[config.mk]
export PLATFORM = ihp-sg13g2
export DESIGN_NAME = axis_fifo_slice
export DESIGN_NICKNAME = d
export VERILOG_FILES = /design/src/rtl/axis_fifo_slice.sv
export SDC_FILE = /design/constraint.sdc
export NUM_CORES = 1
export LEC_CHECK = 0
export BUFFER_PORTS_ARGS = -buffer_cell sg13g2_buf_2
export CORE_AREA = 25 25 225 228
export DETAILED_ROUTE_END_ITERATION = 10
export DIE_AREA = 0 0 250 253
export SKIP_LAST_GASP = 1
export SYNTH_ARGS = -nofsm -noshare
export SYNTH_HDL_FRONTEND = slang
export SYNTH_SLANG_ARGS = --single-unit
[constraint.sdc]
create_clock -name clk -period 1 [get_ports clk]
set_clock_uncertainty 0.2 [all_clocks]
set_input_delay 0 -clock clk [delete_from_list [all_inputs] [get_ports clk]]
set_output_delay 0 -clock clk [all_outputs]
set_load 0.05 [all_outputs]
[src/rtl/axis_fifo_slice.sv]
// AXI-stream FIFO slice: DEPTH entries at one beat per cycle. Every output, including
// the head data, tlast, level and flags, is driven straight from a flop.
module axis_fifo_slice #(
  parameter int DATA_W   = 32,
  parameter int DEPTH    = 4,
  parameter int AFULL_TH = 3
) (
  input  logic                     clk,
  input  logic                     rst_n,
  input  logic [DATA_W-1:0]        s_axis_tdata,
  input  logic                     s_axis_tlast,
  input  logic                     s_axis_tvalid,
  output logic                     s_axis_tready,
  output logic [DATA_W-1:0]        m_axis_tdata,
  output logic                     m_axis_tlast,
  output logic                     m_axis_tvalid,
  input  logic                     m_axis_tready,
  output logic [$clog2(DEPTH):0]   level,
  output logic                     almost_full
);

  localparam int PTR_W = $clog2(DEPTH);
  localparam int LVL_W = $clog2(DEPTH) + 1;

  logic [DATA_W:0] mem_q [DEPTH];
  logic [DATA_W:0] wdata;
  logic [DATA_W:0] head_d, head_q;

  logic [PTR_W-1:0] wr_ptr_d, wr_ptr_q;
  logic [PTR_W-1:0] rd_ptr_d, rd_ptr_q;
  logic [LVL_W-1:0] level_d, level_q;
  logic             s_ready_d, s_ready_q;
  logic             m_valid_d, m_valid_q;
  logic             afull_d, afull_q;
  logic             push, pop;

  always_comb begin
    wdata     = {s_axis_tlast, s_axis_tdata};
    push      = s_axis_tvalid & s_ready_q;
    pop       = m_valid_q & m_axis_tready;
    wr_ptr_d  = wr_ptr_q + PTR_W'(push);
    rd_ptr_d  = rd_ptr_q + PTR_W'(pop);
    level_d   = level_q + LVL_W'(push) - LVL_W'(pop);
    s_ready_d = (level_d != LVL_W'(DEPTH));
    m_valid_d = (level_d != '0);
    afull_d   = (level_d >= LVL_W'(AFULL_TH));
    // A push into the slot that becomes the head (FIFO draining to empty) must bypass
    // the array, since the write lands on the same edge as the head register update.
    if (push && (wr_ptr_q == rd_ptr_d)) begin
      head_d = wdata;
    end else begin
      head_d = mem_q[rd_ptr_d];
    end
  end

  always_ff @(posedge clk) begin
    if (!rst_n) begin
      wr_ptr_q  <= '0;
      rd_ptr_q  <= '0;
      level_q   <= '0;
      s_ready_q <= 1'b1;
      m_valid_q <= 1'b0;
      afull_q   <= 1'b0;
    end else begin
      wr_ptr_q  <= wr_ptr_d;
      rd_ptr_q  <= rd_ptr_d;
      level_q   <= level_d;
      s_ready_q <= s_ready_d;
      m_valid_q <= m_valid_d;
      afull_q   <= afull_d;
    end
  end

  // Storage and head register carry no reset; they are ignored while m_axis_tvalid is low.
  always_ff @(posedge clk) begin
    if (push) begin
      mem_q[wr_ptr_q] <= wdata;
    end
    head_q <= head_d;
  end

  assign s_axis_tready = s_ready_q;
  assign m_axis_tvalid = m_valid_q;
  assign m_axis_tdata  = head_q[DATA_W-1:0];
  assign m_axis_tlast  = head_q[DATA_W];
  assign level         = level_q;
  assign almost_full   = afull_q;

endmodule

After elaboration in Yosys (flattened, before gate mapping)
Memories as Yosys holds them, arrays and structs flattened. A register that Yosys moved wholly into a read port is not among the register bits.
Index checks and enable logic that the tools add are counted.
{ "word_totals": {"regBits": 10, "mem_bits_rw": 132, "memories": 1} }
{ "op_classes": {"n_addsub": 4, "order_cmp": 1, "n_eq_ne": 1, "n_mux": 2, "bitwise_logic": 2, "reduce_logical": 1} }
{ "mem_list": {"columns": ["memory", "depth", "width", "rd", "rd_clocked_by_memory_dff", "wr", "line", "text"], "rows": [
  ["mem_q", 4, 33, 1, 1, 1, "25", "logic [DATA_W:0] mem_q [DEPTH];"]
]} }
{ "op_table": {"columns": ["cell", "n"], "rows": [
  ["adder 2 x 1 -> 2 bit", 2],
  ["adder 3 x 1 -> 3 bit", 1],
  ["greater-or-equal comparator 3 x 2 -> 1 bit, second input constant", 1],
  ["!= test 3 bit, second input constant", 1],
  ["nonzero test 3 bit", 1],
  ["subtractor 3 x 1 -> 3 bit", 1],
  ["AND 1 bit", 2],
  ["two-way mux 1 bit", 2]
]} }

Depth between registers and ports, before layout
Gate-level depths: netlist of run 1.
{ "depth": {"ltp_word": 4, "ltp_mapped": 7} }

Least setup slack after synthesis of run 1
Ideal clock, no wire load.
{ "synth_timing": {"kind": "register to register", "start": "reg s_ready_q (netlist: s_axis_tready)", "end": "mem mem_q[1][10] (netlist name)", "t_arrival_ns": 1.012, "required_time_ns": 0.678, "slack_ns": -0.334, "path_stages_with_launch": 8, "path_buffers": 3, "synth_period_minus_slack_ns": 1.334, "cell_sequence": "dfrbpq_1 > and2_2 > buf_8 > nand2_2 > nor2_2 > buf_8 > buf_16 > mux2_1"} }
{ "synth_via": {"elab_chain_cells": 3} }
{ "synth_lines": {"columns": ["element", "line", "text"], "rows": [
  ["start: declaration", "32", "logic s_ready_d, s_ready_q;"],
  ["start signal: assignment", "68", "s_ready_q <= s_ready_d;"],
  ["AND 1 bit", "39", "push = s_axis_tvalid & s_ready_q;"],
  ["two-way mux 1 bit", "76", "if (push) begin"],
  ["two-way mux 1 bit (implied by the code)", "77", "mem_q[wr_ptr_q] <= wdata;"],
  ["end: declaration", "25", null]
]} }
Every way passes these cells.

==> qor.csv, run 1 <==
stage,metric,value,unit
die,DIE WIDTH,250,um
routing,drt wl/cell,27.6,um
synth,sequential element share of the synthesized area,0.595,
synth,post-synth top area cell,dfrbpq_1,
critical_path,critical path data arrival time,1.13,ns
final_layout,share of layout cells above drive strength 1,0.261,
run_status,status,"finished, violations left",
synth,Post-Syn Area,11900,sq um
critical_path,Crit path top cell by count,buf_8,
cts,Skew-Pair Late Insertion Delay,0.37,ns
power_and_ir_drop,worst vdd ir,18.9,mV
run,maxcap violations,0,
sta,Worst slew margin,0.928,
synth,Yosys reg bits,144,
routing,WL final,21800,um
sta,worst slew pin tran,0.180,ns
sta,total negative slack,-26.68,ns
grt,pin count of the biggest net entering global routing,17,
power_and_ir_drop,power density over the cells,1320,nW/um^2
grt,antenna violations before repair,0,
sta,max-fanout violation count,1,
critical_path,family with the most delay on the worst path,buffers and inverters,
power_and_ir_drop,Static Leak,1.57,uW
critical_path,Crit Path Max Fanout,7,
critical_path,Setup crit end kind,primary output,
critical_path,worst path bufs/invs,3,
grt,first-pass GRT wire length,32800,um
sta,clock period minus worst slack,1.33,ns
synth,top cell type's share of synthesized area,0.595,
final_layout,Layout area overhead,48.6,%
sta,Final Hold Viols,74,
synth,Netlist cell types,29,
sta,Max Freq,749,MHz
routing,DRT Pass-1 Iters,4,
synth,Post-Synthesis Cells,392,
placed_design,dpl cell area,14000,sq um
grt,vias in the first global route,4591,
routing,Metal4 routed WL,65,um
die,row cnt,53,
critical_path,Worst path max stage delay,0.24,ns
routing,Iteration-0 DRC Markers,128,
sta,"Period Utilization, post-route",1.33,
die,initial core utilization,0.297,
sta,RSZ-0062 raised after global routing,true,
critical_path,critical path type,reg -> out,
placed_design,routability congestion estimate,0.496,
final_layout,diode count,0,
synth,Yosys Warn Count,1,
die,core area,39900,sq um
die,total die area,63300,sq um
min_path,Hold WC Path Type,in -> reg,
placed_design,I/O Buffers,75,
routing,vias per cell,5.09,
cts,htree depth,5,
critical_path,"Req. time, crit path",0.80,ns
sta,Final WS setup,-0.335,ns
placed_design,pre-CTS setup slack,-0.195,ns
cts,TritonCTS buffer count,49,
grt,Congestion Overflow GR,0,
cts,# clock sinks,144,
routing,Metal3 wire len,9280,um
cts,clock transition at the registers of the reported paths,0.03,ns
placed_design,DPL Wire Length,14700,um
die,Die H,253,um
die,io pins,76,
routing,remaining antenna violation count,0,
routing,Remaining DRCs,0,
cts,Max Root-Sink Buffers,3,
synth,"top cells by area, synth","dfrbpq_1, mux2_1, mux4_1",
synth,top_reg_cell synth,dfrbpq_1,
critical_path,Startpoint Class,flop,
routing,Vias,4018,
sta,Slew Limit Fails,0,
final_layout,number of nets in the layout,813,
cts,CTS root buf,buf_8,
sta,setup violators final,171,
die,tap cells,0,
final_layout,finished layout cell area,17600,sq um
critical_path,CP Cell Sequence,buf_8 -> buf_8 -> mux4_1 -> buf_4,
routing,wl on Metal2,12400,um
grt,All-Layer GR Usage,0.0461,
critical_path,Worst path slowest cell,mux4_1,
synth,Avg Synthesized Cell Area,30.3,sq um
sta,worst hold slack,-0.139,ns
run_status,failing checks,"hold timing, fanout limit, setup timing",
cts,CTS tree,done,
sequential cells by signal (all words and copies together) (netlist names), named ones only:
signal	cells
almost_full	1
level	3
m_axis_tvalid	1
mem_q	132
rd_ptr_q	2
s_axis_tready	1
wr_ptr_q	2
cells in the mapped netlist, drive strengths merged (2+ instances only):
| cell type | count |
|---|---|
| nor3 | 3 |
| and2 | 11 |
| nor2b | 3 |
| a21oi | 4 |
| xnor2 | 5 |
| inv | 2 |
| nor2 | 6 |
| dfrbpq | 144 |
| and4 | 2 |
| mux4 | 33 |
| nand2 | 5 |
| buf | 28 |
| mux2 | 134 |
| nand3 | 4 |
metrics by stage:
| stage | util | total power (uW) | cells |
|---|---|---|---|
| 3_5_place_dp | 0.351 | 15700 | 638 |
| 6_report | 0.442 | 23200 | 790 |
| 5_1_grt | 0.442 | 24100 | 790 |
| 3_3_place_gp | 0.351 | 15700 | 638 |
| 2_1_floorplan | - | 14500 | 535 |
| 4_1_cts | 0.432 | 23300 | 777 |
layout make-up:
cell class / instances / area (sq um)
repair buffers: 218 / 3670
flip-flops and latches: 144 / 7070
fillers: 2238 / 22300
clock inverters: 16 / 87.1
clock buffers: 49 / 1500
inverters: 2 / 10.9
multi-input cells: 217 / 4250
tie cells: 144 / 1050
what timing repair did:
item	CTS	global route
pin swaps	10	11
resized for setup	71	35
endpoints found under the hold margin	144	82
setup buffers	14	13
setup endpoints to repair	174	179
hold buffers	61	5
power by group:
part | internal, uW | switching, uW
Clock | 4790 | 2110
Combinational | 2970 | 2170
Sequential | 10500 | 671
placed cells by master, fill, tap and decap left out, types with 3 or more instances in the layout:
cell type and count:
and2_1 9, buf_4 37, nand3_1 4, dfrbpq_1 136, buf_1 19, buf_8 65, mux4_1 33, xnor2_1 5
nand2_2 4, nor3_2 3, mux2_1 134, tiehi 144, dfrbpq_2 8, dlygate4sd3_1 66, a21oi_2 3, buf_2 48
buf_16 32, nor2b_1 3, inv_1 18, nor2_2 4
worst register-to-register path, stage by stage (launching register included):
cell and delay, ns:
dfrbpq_2 0.19, and2_2 0.13, nand2_2 0.07, nor2_2 0.11, buf_8 0.13, buf_16 0.09, mux2_1 0.17
worst paths after layout:
check	startpoint	slack, ns	depth (start not counted)	to
worst max-delay path	flop	-0.33	4	m_axis_tdata[19]
worst min-delay path	s_axis_tvalid	-0.14	5	mem_q[2][32]
worst max register to register	s_axis_tready	-0.20	6	mem_q[1][2]
worst min register to register	mem_q[1][19]	0.11	1	mem_q[1][19]
cells by family after synthesis:
family,share of synthesized area
buffers and inverters,0.0514
and+or+nand+nor,0.0294
AOI/OAI and AO/OA,0.00581
xor gates and xnor gates,0.00734
muxes,0.311
other,0.000612
DFF,0.595
per-layer routing:
| metal | track usage | share of wire | vias to the layer above |
|---|---|---|---|
| Metal1 | - | - | 2238 |
| Metal2 | 0.114 | 0.57 | 1764 |
| Metal3 | 0.0743 | 0.43 | 16 |
| Metal4 | 0 | 0.0030 | 0 |
| Metal5 | 0 | 0 | - |
No activity file was read; power rests on OpenSTA's default activity.
==> run 2: changes to the inputs <==
--- a/config.mk
+++ b/config.mk
@@ -9,6 +9,7 @@
 export CORE_AREA = 25 25 225 228
 export DETAILED_ROUTE_END_ITERATION = 10
 export DIE_AREA = 0 0 250 253
+export HOLD_SLACK_MARGIN = 0.15
 export SKIP_LAST_GASP = 1
 export SYNTH_ARGS = -nofsm -noshare
 export SYNTH_HDL_FRONTEND = slang
==> run 2 against run 1 <==
Net effect: count of clock-buffer cells in the layout is the same; clock power barely moved; first-iteration DRC count rose by 8.6%; wire length decreased by 0.99%; utilization grew 0.064 points; final cell count is 0.13% higher; cell area up 0.14%; critical path depth did not move; largest power group unchanged; via count fell by 0.17%; highest routed layer unchanged; the flow still finishes with violations (hold timing, fanout limit, setup timing); total power about the same.
==> qor.csv, run 2 (same netlist as run 1, synthesis figures left out) <==
stage,metric,value,unit,change
cts,Max Root-Sink Buffers,3,,unchanged
sta,clock period minus worst slack,1.32,ns,was 1.33 ns
critical_path,Reg2Reg Capture Point,mem_q[1][2],,unchanged
final_layout,area of the multi-input gates,4250,sq um,unchanged
power_and_ir_drop,power density over the cells,1310,nW/um^2,was 1320 nW/um^2
sta,Slew Limit Fails,0,,unchanged
critical_path,Crit Path Max Fanout,7,,unchanged
final_layout,diode count,0,,unchanged
final_layout,finished layout cell area,17700,sq um,was 17600 sq um
min_path,HP Start,s_axis_tvalid,,unchanged
sta,total negative slack,-26.20,ns,was -26.68 ns
die,DIE WIDTH,250,um,unchanged
die,core area,39900,sq um,unchanged
power_and_ir_drop,worst vdd ir,18.7,mV,was 18.9 mV
final_layout,number of nets in the layout,814,,was 813
grt,Congestion Overflow GR,0,,unchanged
placed_design,I/O Buffers,75,,unchanged
routing,vias per cell,5.07,,was 5.09
critical_path,Startpoint Class,flop,,unchanged
final_layout,"commonest non-fill, non-tap cell in the layout",tiehi,,unchanged
sta,setup violators final,171,,unchanged
sta,worst hold slack,-0.143,ns,was -0.139 ns
sta,"Period Utilization, post-route",1.32,,was 1.33
grt,vias in the first global route,4599,,was 4591
placed_design,dpl cell area,14000,sq um,unchanged
min_path,Hold EP,mem_q[2][32],,unchanged
die,row cnt,53,,unchanged
critical_path,R2R depth,6,,unchanged
cts,Skew-Pair Late Insertion Delay,0.37,ns,about the same
placed_design,DPL Wire Length,14700,um,unchanged
final_layout,layout filler cell count,2240,,was 2238
die,Die H,253,um,unchanged
cts,hold_buf cts,69,,was 61
sta,RSZ-0062 raised after global routing,true,,unchanged
sta,Max Freq,755,MHz,was 749 MHz
critical_path,Worst R2R Setup Slack,-0.20,ns,about the same
critical_path,critical path data arrival time,1.12,ns,was 1.13 ns
placed_design,routability congestion estimate,0.496,,unchanged
sta,worst slew pin tran,0.179,ns,was 0.180 ns
final_layout,most frequent cells in the layout,"tiehi, dfrbpq_1, mux2_1",,unchanged
placed_design,pre-CTS setup slack,-0.195,ns,unchanged
routing,drt wl/cell,27.2,um,was 27.6 um
routing,Vias,4011,,was 4018
critical_path,"Req. time, crit path",0.80,ns,about the same
critical_path,worst r2r src,s_axis_tready,,unchanged
run_status,failing checks,"hold timing, fanout limit, setup timing",,unchanged
sta,Final Hold Viols,73,,was 74
grt,antenna violations before repair,0,,unchanged
routing,DRT Pass-1 Iters,4,,unchanged
cts,TritonCTS buffer count,49,,unchanged
routing,Iteration-0 DRC Markers,139,,was 128
min_path,Hold Path Depth,5,,unchanged
run,maxcap violations,0,,unchanged
min_path,Hold WC Path Type,in -> reg,,unchanged
final_layout,Storage cell area,7070,sq um,unchanged
cts,# clock sinks,144,,unchanged
final_layout,Layout area overhead,48.8,%,was 48.6%
critical_path,Setup crit end kind,primary output,,unchanged
sta,max-fanout violation count,1,,unchanged
cts,CTS tree,done,,unchanged
final_layout,max reg flops,132,,unchanged
final_layout,Largest Register,mem_q,,unchanged
critical_path,critical path type,reg -> out,,unchanged
die,tap cells,0,,unchanged
die,io pins,76,,unchanged
power_and_ir_drop,Static Leak,1.57,uW,about the same
grt,first-pass GRT wire length,32700,um,was 32800 um
routing,Remaining DRCs,0,,unchanged
die,initial core utilization,0.297,,unchanged
grt,pin count of the biggest net entering global routing,17,,unchanged
run_status,status,"finished, violations left",,unchanged
routing,WL final,21600,um,was 21800 um
sta,Worst slew margin,0.928,,about the same
routing,remaining antenna violation count,0,,unchanged
placed_design,placed insts,638,,unchanged
cts,htree depth,5,,unchanged
sta,Final WS setup,-0.325,ns,was -0.335 ns
final_layout,share of layout cells above drive strength 1,0.260,,was 0.261
grt,All-Layer GR Usage,0.0460,,was 0.0461
die,total die area,63300,sq um,unchanged
cts,CTS root buf,buf_8,,unchanged
cts,clock transition at the registers of the reported paths,0.03,ns,about the same
final_layout,Finished Layout Cells,791,,was 790
run 2: cell count changes in the layout (fill, tap and decap cells not counted), sizes merged:
cell         previous run  this run
buf                   201       200
dlygate4sd3            66        68
run 2: timing repair:
item                                    CTS  global route
pin swaps                                10            14
endpoints found under the setup margin  174           180
resized for setup                        71            35
setup buffers                            14            12
hold endpoints to repair                144           140
run 2: power breakdown:
part           internal, uW  switching [uW]
Combinational          2980            2160
Clock                  4790            2110
Sequential            10500             670
run 2: critical path, stage by stage, from the launching register on:
cell	delay, ns
dfrbpq_2	0.20
buf_8	0.11
buf_16	0.09
mux4_1	0.25
buf_8	0.11
run 2: worst max path at each step:
stage                             start               to  slack (ns)  depth (start not counted)
final                              flop  m_axis_tdata[1]       -0.32                          4
after detailed placement  s_axis_tready     mem_q[2][10]       -0.20                          5
after global routing               flop  m_axis_tdata[5]       -0.40                          4
after floorplan           s_axis_tready     mem_q[1][10]       -0.24                          7
after CTS                          flop  m_axis_tdata[5]       -0.37                          4
after global placement      wr_ptr_q[1]     mem_q[0][26]       -0.22                          5
run 2: final cells by class:
class / instances / share of cell area
Clock buffer: 49 / 0.0852
Clock inverter: 16 / 0.00493
Inverter: 2 / 0.000617
Multi-Input combinational cell: 217 / 0.241
Sequential cell: 144 / 0.400
Tie cell: 144 / 0.0592
Timing Repair Buffer: 219 / 0.209
run 2: metal layers:
metal   GRT usage  vias up  wire, um  part of all wire
Metal1          -     2235         -                 -
Metal2      0.113     1752     12100              0.56
Metal3     0.0743       24      9270              0.43
Metal4          0        0       151            0.0070
Metal5          0        -         0                 0
run 2: through the flow:
stage	util	power (uW)
after CTS	0.435	23300
final	0.442	23200
after floorplan	-	14500
after global placement	0.351	15700
after detailed placement	0.351	15700
after global routing	0.442	24100
==> run 3: changes to the inputs <==
--- a/config.mk
+++ b/config.mk
@@ -10,6 +10,7 @@
 export DETAILED_ROUTE_END_ITERATION = 10
 export DIE_AREA = 0 0 250 253
 export HOLD_SLACK_MARGIN = 0.15
+export PLACE_DENSITY_LB_ADDON = 0.3
 export SKIP_LAST_GASP = 1
 export SYNTH_ARGS = -nofsm -noshare
 export SYNTH_HDL_FRONTEND = slang
==> run 3 against run 2 <==
Net effect: the flow still finishes with violations (hold timing, fanout limit, setup timing); highest routed layer unchanged; sequential power about the same; first-iteration DRC count decreased by 43%; sequential share of layout area shrank 0.22 points; largest power group unchanged; clock power is 0.7% lower; die area stayed put; final cell count is the same; register-to-register slack about the same.
==> qor.csv, run 3 (same netlist as run 1, synthesis figures left out) <==
stage,metric,value,unit,change
grt,antenna violations before repair,0,,unchanged
routing,vias per cell,5.25,,was 5.07
power_and_ir_drop,Seq pwr share,0.481,,about the same
placed_design,routability congestion estimate,0.507,,was 0.496
critical_path,critical path data arrival time,1.15,ns,was 1.12 ns
final_layout,final core utilization,0.445,,was 0.442
sta,Slew Limit Fails,0,,unchanged
routing,drt wl/cell,28.2,um,was 27.2 um
routing,Vias,4151,,was 4011
routing,Iteration-0 DRC Markers,79,,was 139
die,initial core utilization,0.297,,unchanged
die,Die H,253,um,unchanged
sta,clock period minus worst slack,1.35,ns,was 1.32 ns
critical_path,worst r2r src,s_axis_tready,,unchanged
power_and_ir_drop,Static Leak,1.57,uW,about the same
sta,Worst slew margin,0.928,,about the same
final_layout,Storage cell area,7070,sq um,about the same
routing,Metal4 routed WL,89,um,was 151 um
sta,RSZ-0062 raised after global routing,true,,unchanged
cts,CTS tree,done,,unchanged
run_status,status,"finished, violations left",,unchanged
final_layout,most frequent cells in the layout,"tiehi, dfrbpq_1, mux2_1",,unchanged
routing,max layer used,Metal4,,unchanged
final_layout,"commonest non-fill, non-tap cell in the layout",tiehi,,unchanged
sta,setup violators final,171,,unchanged
power_and_ir_drop,Switch Pwr,4960,uW,was 4940 uW
die,core area,39900,sq um,unchanged
sta,Final WS setup,-0.352,ns,was -0.325 ns
cts,Skew-Pair Late Insertion Delay,0.37,ns,about the same
placed_design,DPL Wire Length,16000,um,was 14700 um
cts,TritonCTS buffer count,49,,unchanged
cts,CTS root buf,buf_8,,unchanged
run_status,failing checks,"hold timing, fanout limit, setup timing",,unchanged
critical_path,Crit Path Max Fanout,7,,unchanged
cts,Max Root-Sink Buffers,3,,unchanged
sta,Max Freq,740,MHz,was 755 MHz
power_and_ir_drop,Switching Share,0.213,,about the same
sta,worst hold slack,-0.140,ns,was -0.143 ns
critical_path,Startpoint Class,flop,,unchanged
power_and_ir_drop,combinational power share,0.225,,was 0.221
sta,max-fanout violation count,1,,unchanged
critical_path,critical path type,reg -> out,,unchanged
die,total die area,63300,sq um,unchanged
power_and_ir_drop,clock share of power,0.294,,was 0.297
final_layout,Finished Layout Cells,791,,unchanged
routing,remaining antenna violation count,0,,unchanged
routing,wl on Metal2,12500,um,was 12100 um
grt,vias in the first global route,4780,,was 4599
final_layout,share of layout cells above drive strength 1,0.262,,was 0.260
critical_path,Setup crit end kind,primary output,,unchanged
critical_path,"Req. time, crit path",0.80,ns,about the same
final_layout,area of the multi-input gates,4250,sq um,about the same
final_layout,Largest Register,mem_q,,unchanged
die,DIE WIDTH,250,um,unchanged
sta,Final Hold Viols,70,,was 73
die,tap cells,0,,unchanged
sta,total negative slack,-27.72,ns,was -26.20 ns
routing,WL final,22300,um,was 21600 um
final_layout,diode count,0,,unchanged
placed_design,pre-CTS setup slack,-0.252,ns,was -0.195 ns
grt,pin count of the biggest net entering global routing,17,,unchanged
final_layout,Layout area overhead,49.6,%,was 48.8%
die,io pins,76,,unchanged
min_path,Hold WC Path Type,in -> reg,,unchanged
power_and_ir_drop,worst vdd ir,17.1,mV,was 18.7 mV
routing,Remaining DRCs,0,,unchanged
cts,htree depth,5,,unchanged
final_layout,max reg flops,132,,unchanged
cts,# clock sinks,144,,unchanged
grt,Congestion Overflow GR,0,,unchanged
sta,"Period Utilization, post-route",1.35,,was 1.32
placed_design,I/O Buffers,75,,unchanged
cts,clock transition at the registers of the reported paths,0.03,ns,about the same
die,row cnt,53,,unchanged
grt,first-pass GRT wire length,34100,um,was 32700 um
sta,worst slew pin tran,0.180,ns,was 0.179 ns
min_path,HP Start,s_axis_tvalid,,unchanged
placed_design,placed insts,644,,was 638
grt,All-Layer GR Usage,0.0478,,was 0.0460
routing,DRT Pass-1 Iters,4,,unchanged
routing,Metal3 wire len,9760,um,was 9270 um
run,maxcap violations,0,,unchanged
final_layout,number of nets in the layout,814,,unchanged
power_and_ir_drop,power density over the cells,1310,nW/um^2,about the same
power_and_ir_drop,Pint,18300,uW,about the same
final_layout,layout filler cell count,2220,,was 2240
## run 3: final cells by class
class,instances,area share
clock buffers,49,0.0847
clock inverters,16,0.00491
inverters,2,0.000613
multi-input cells,217,0.240
flip-flops and latches,144,0.398
tie cells,144,0.0589
repair buffers,219,0.213
## run 3: critical path: stages (launching register included)
cell	delay [ns]
dfrbpq_2	0.20
buf_8	0.11
buf_1	0.10
mux4_1	0.25
buf_4	0.12
## run 3: timing repair
item / CTS / global route
pin swaps: 12 / 10
hold buffers: 69 / 1
setup endpoints to repair: 174 / 176
setup buffers: 12 / 6
resized for setup: 91 / 21
endpoints found under the hold margin: 144 / 144
## run 3: routing by layer
metal / track usage / vias to the layer above
Metal1: - / 2242
Metal2: 0.116 / 1885
Metal3: 0.0786 / 24
Metal4: 0 / 0
Metal5: 0 / -
## run 3: path summary, 6_finish.rpt
path | to | slack, ns | cells after the start
worst max-delay path | m_axis_tdata[20] | -0.35 | 4
worst min-delay path | wr_ptr_q[0] | -0.14 | 5
worst max register to register | mem_q[3][6] | -0.20 | 5
worst min register to register | flop | 0.09 | 1
## run 3: power groups by stage
stage	sequential, uW	combinational (uW)	clock [uW]
3_3_place_gp	11200	4470	0
5_1_grt	11300	5580	7260
2_1_floorplan	11000	3420	0
6_report	11200	5240	6850
3_5_place_dp	11300	4510	0
4_1_cts	11200	5240	6960
## run 3: stage by stage
step,area (sq um),power [uW]
global route,17800,24200
detailed placement,14000,15800
floorplan,12900,14500
finish,17800,23300
global placement,14000,15600
CTS,17600,23400
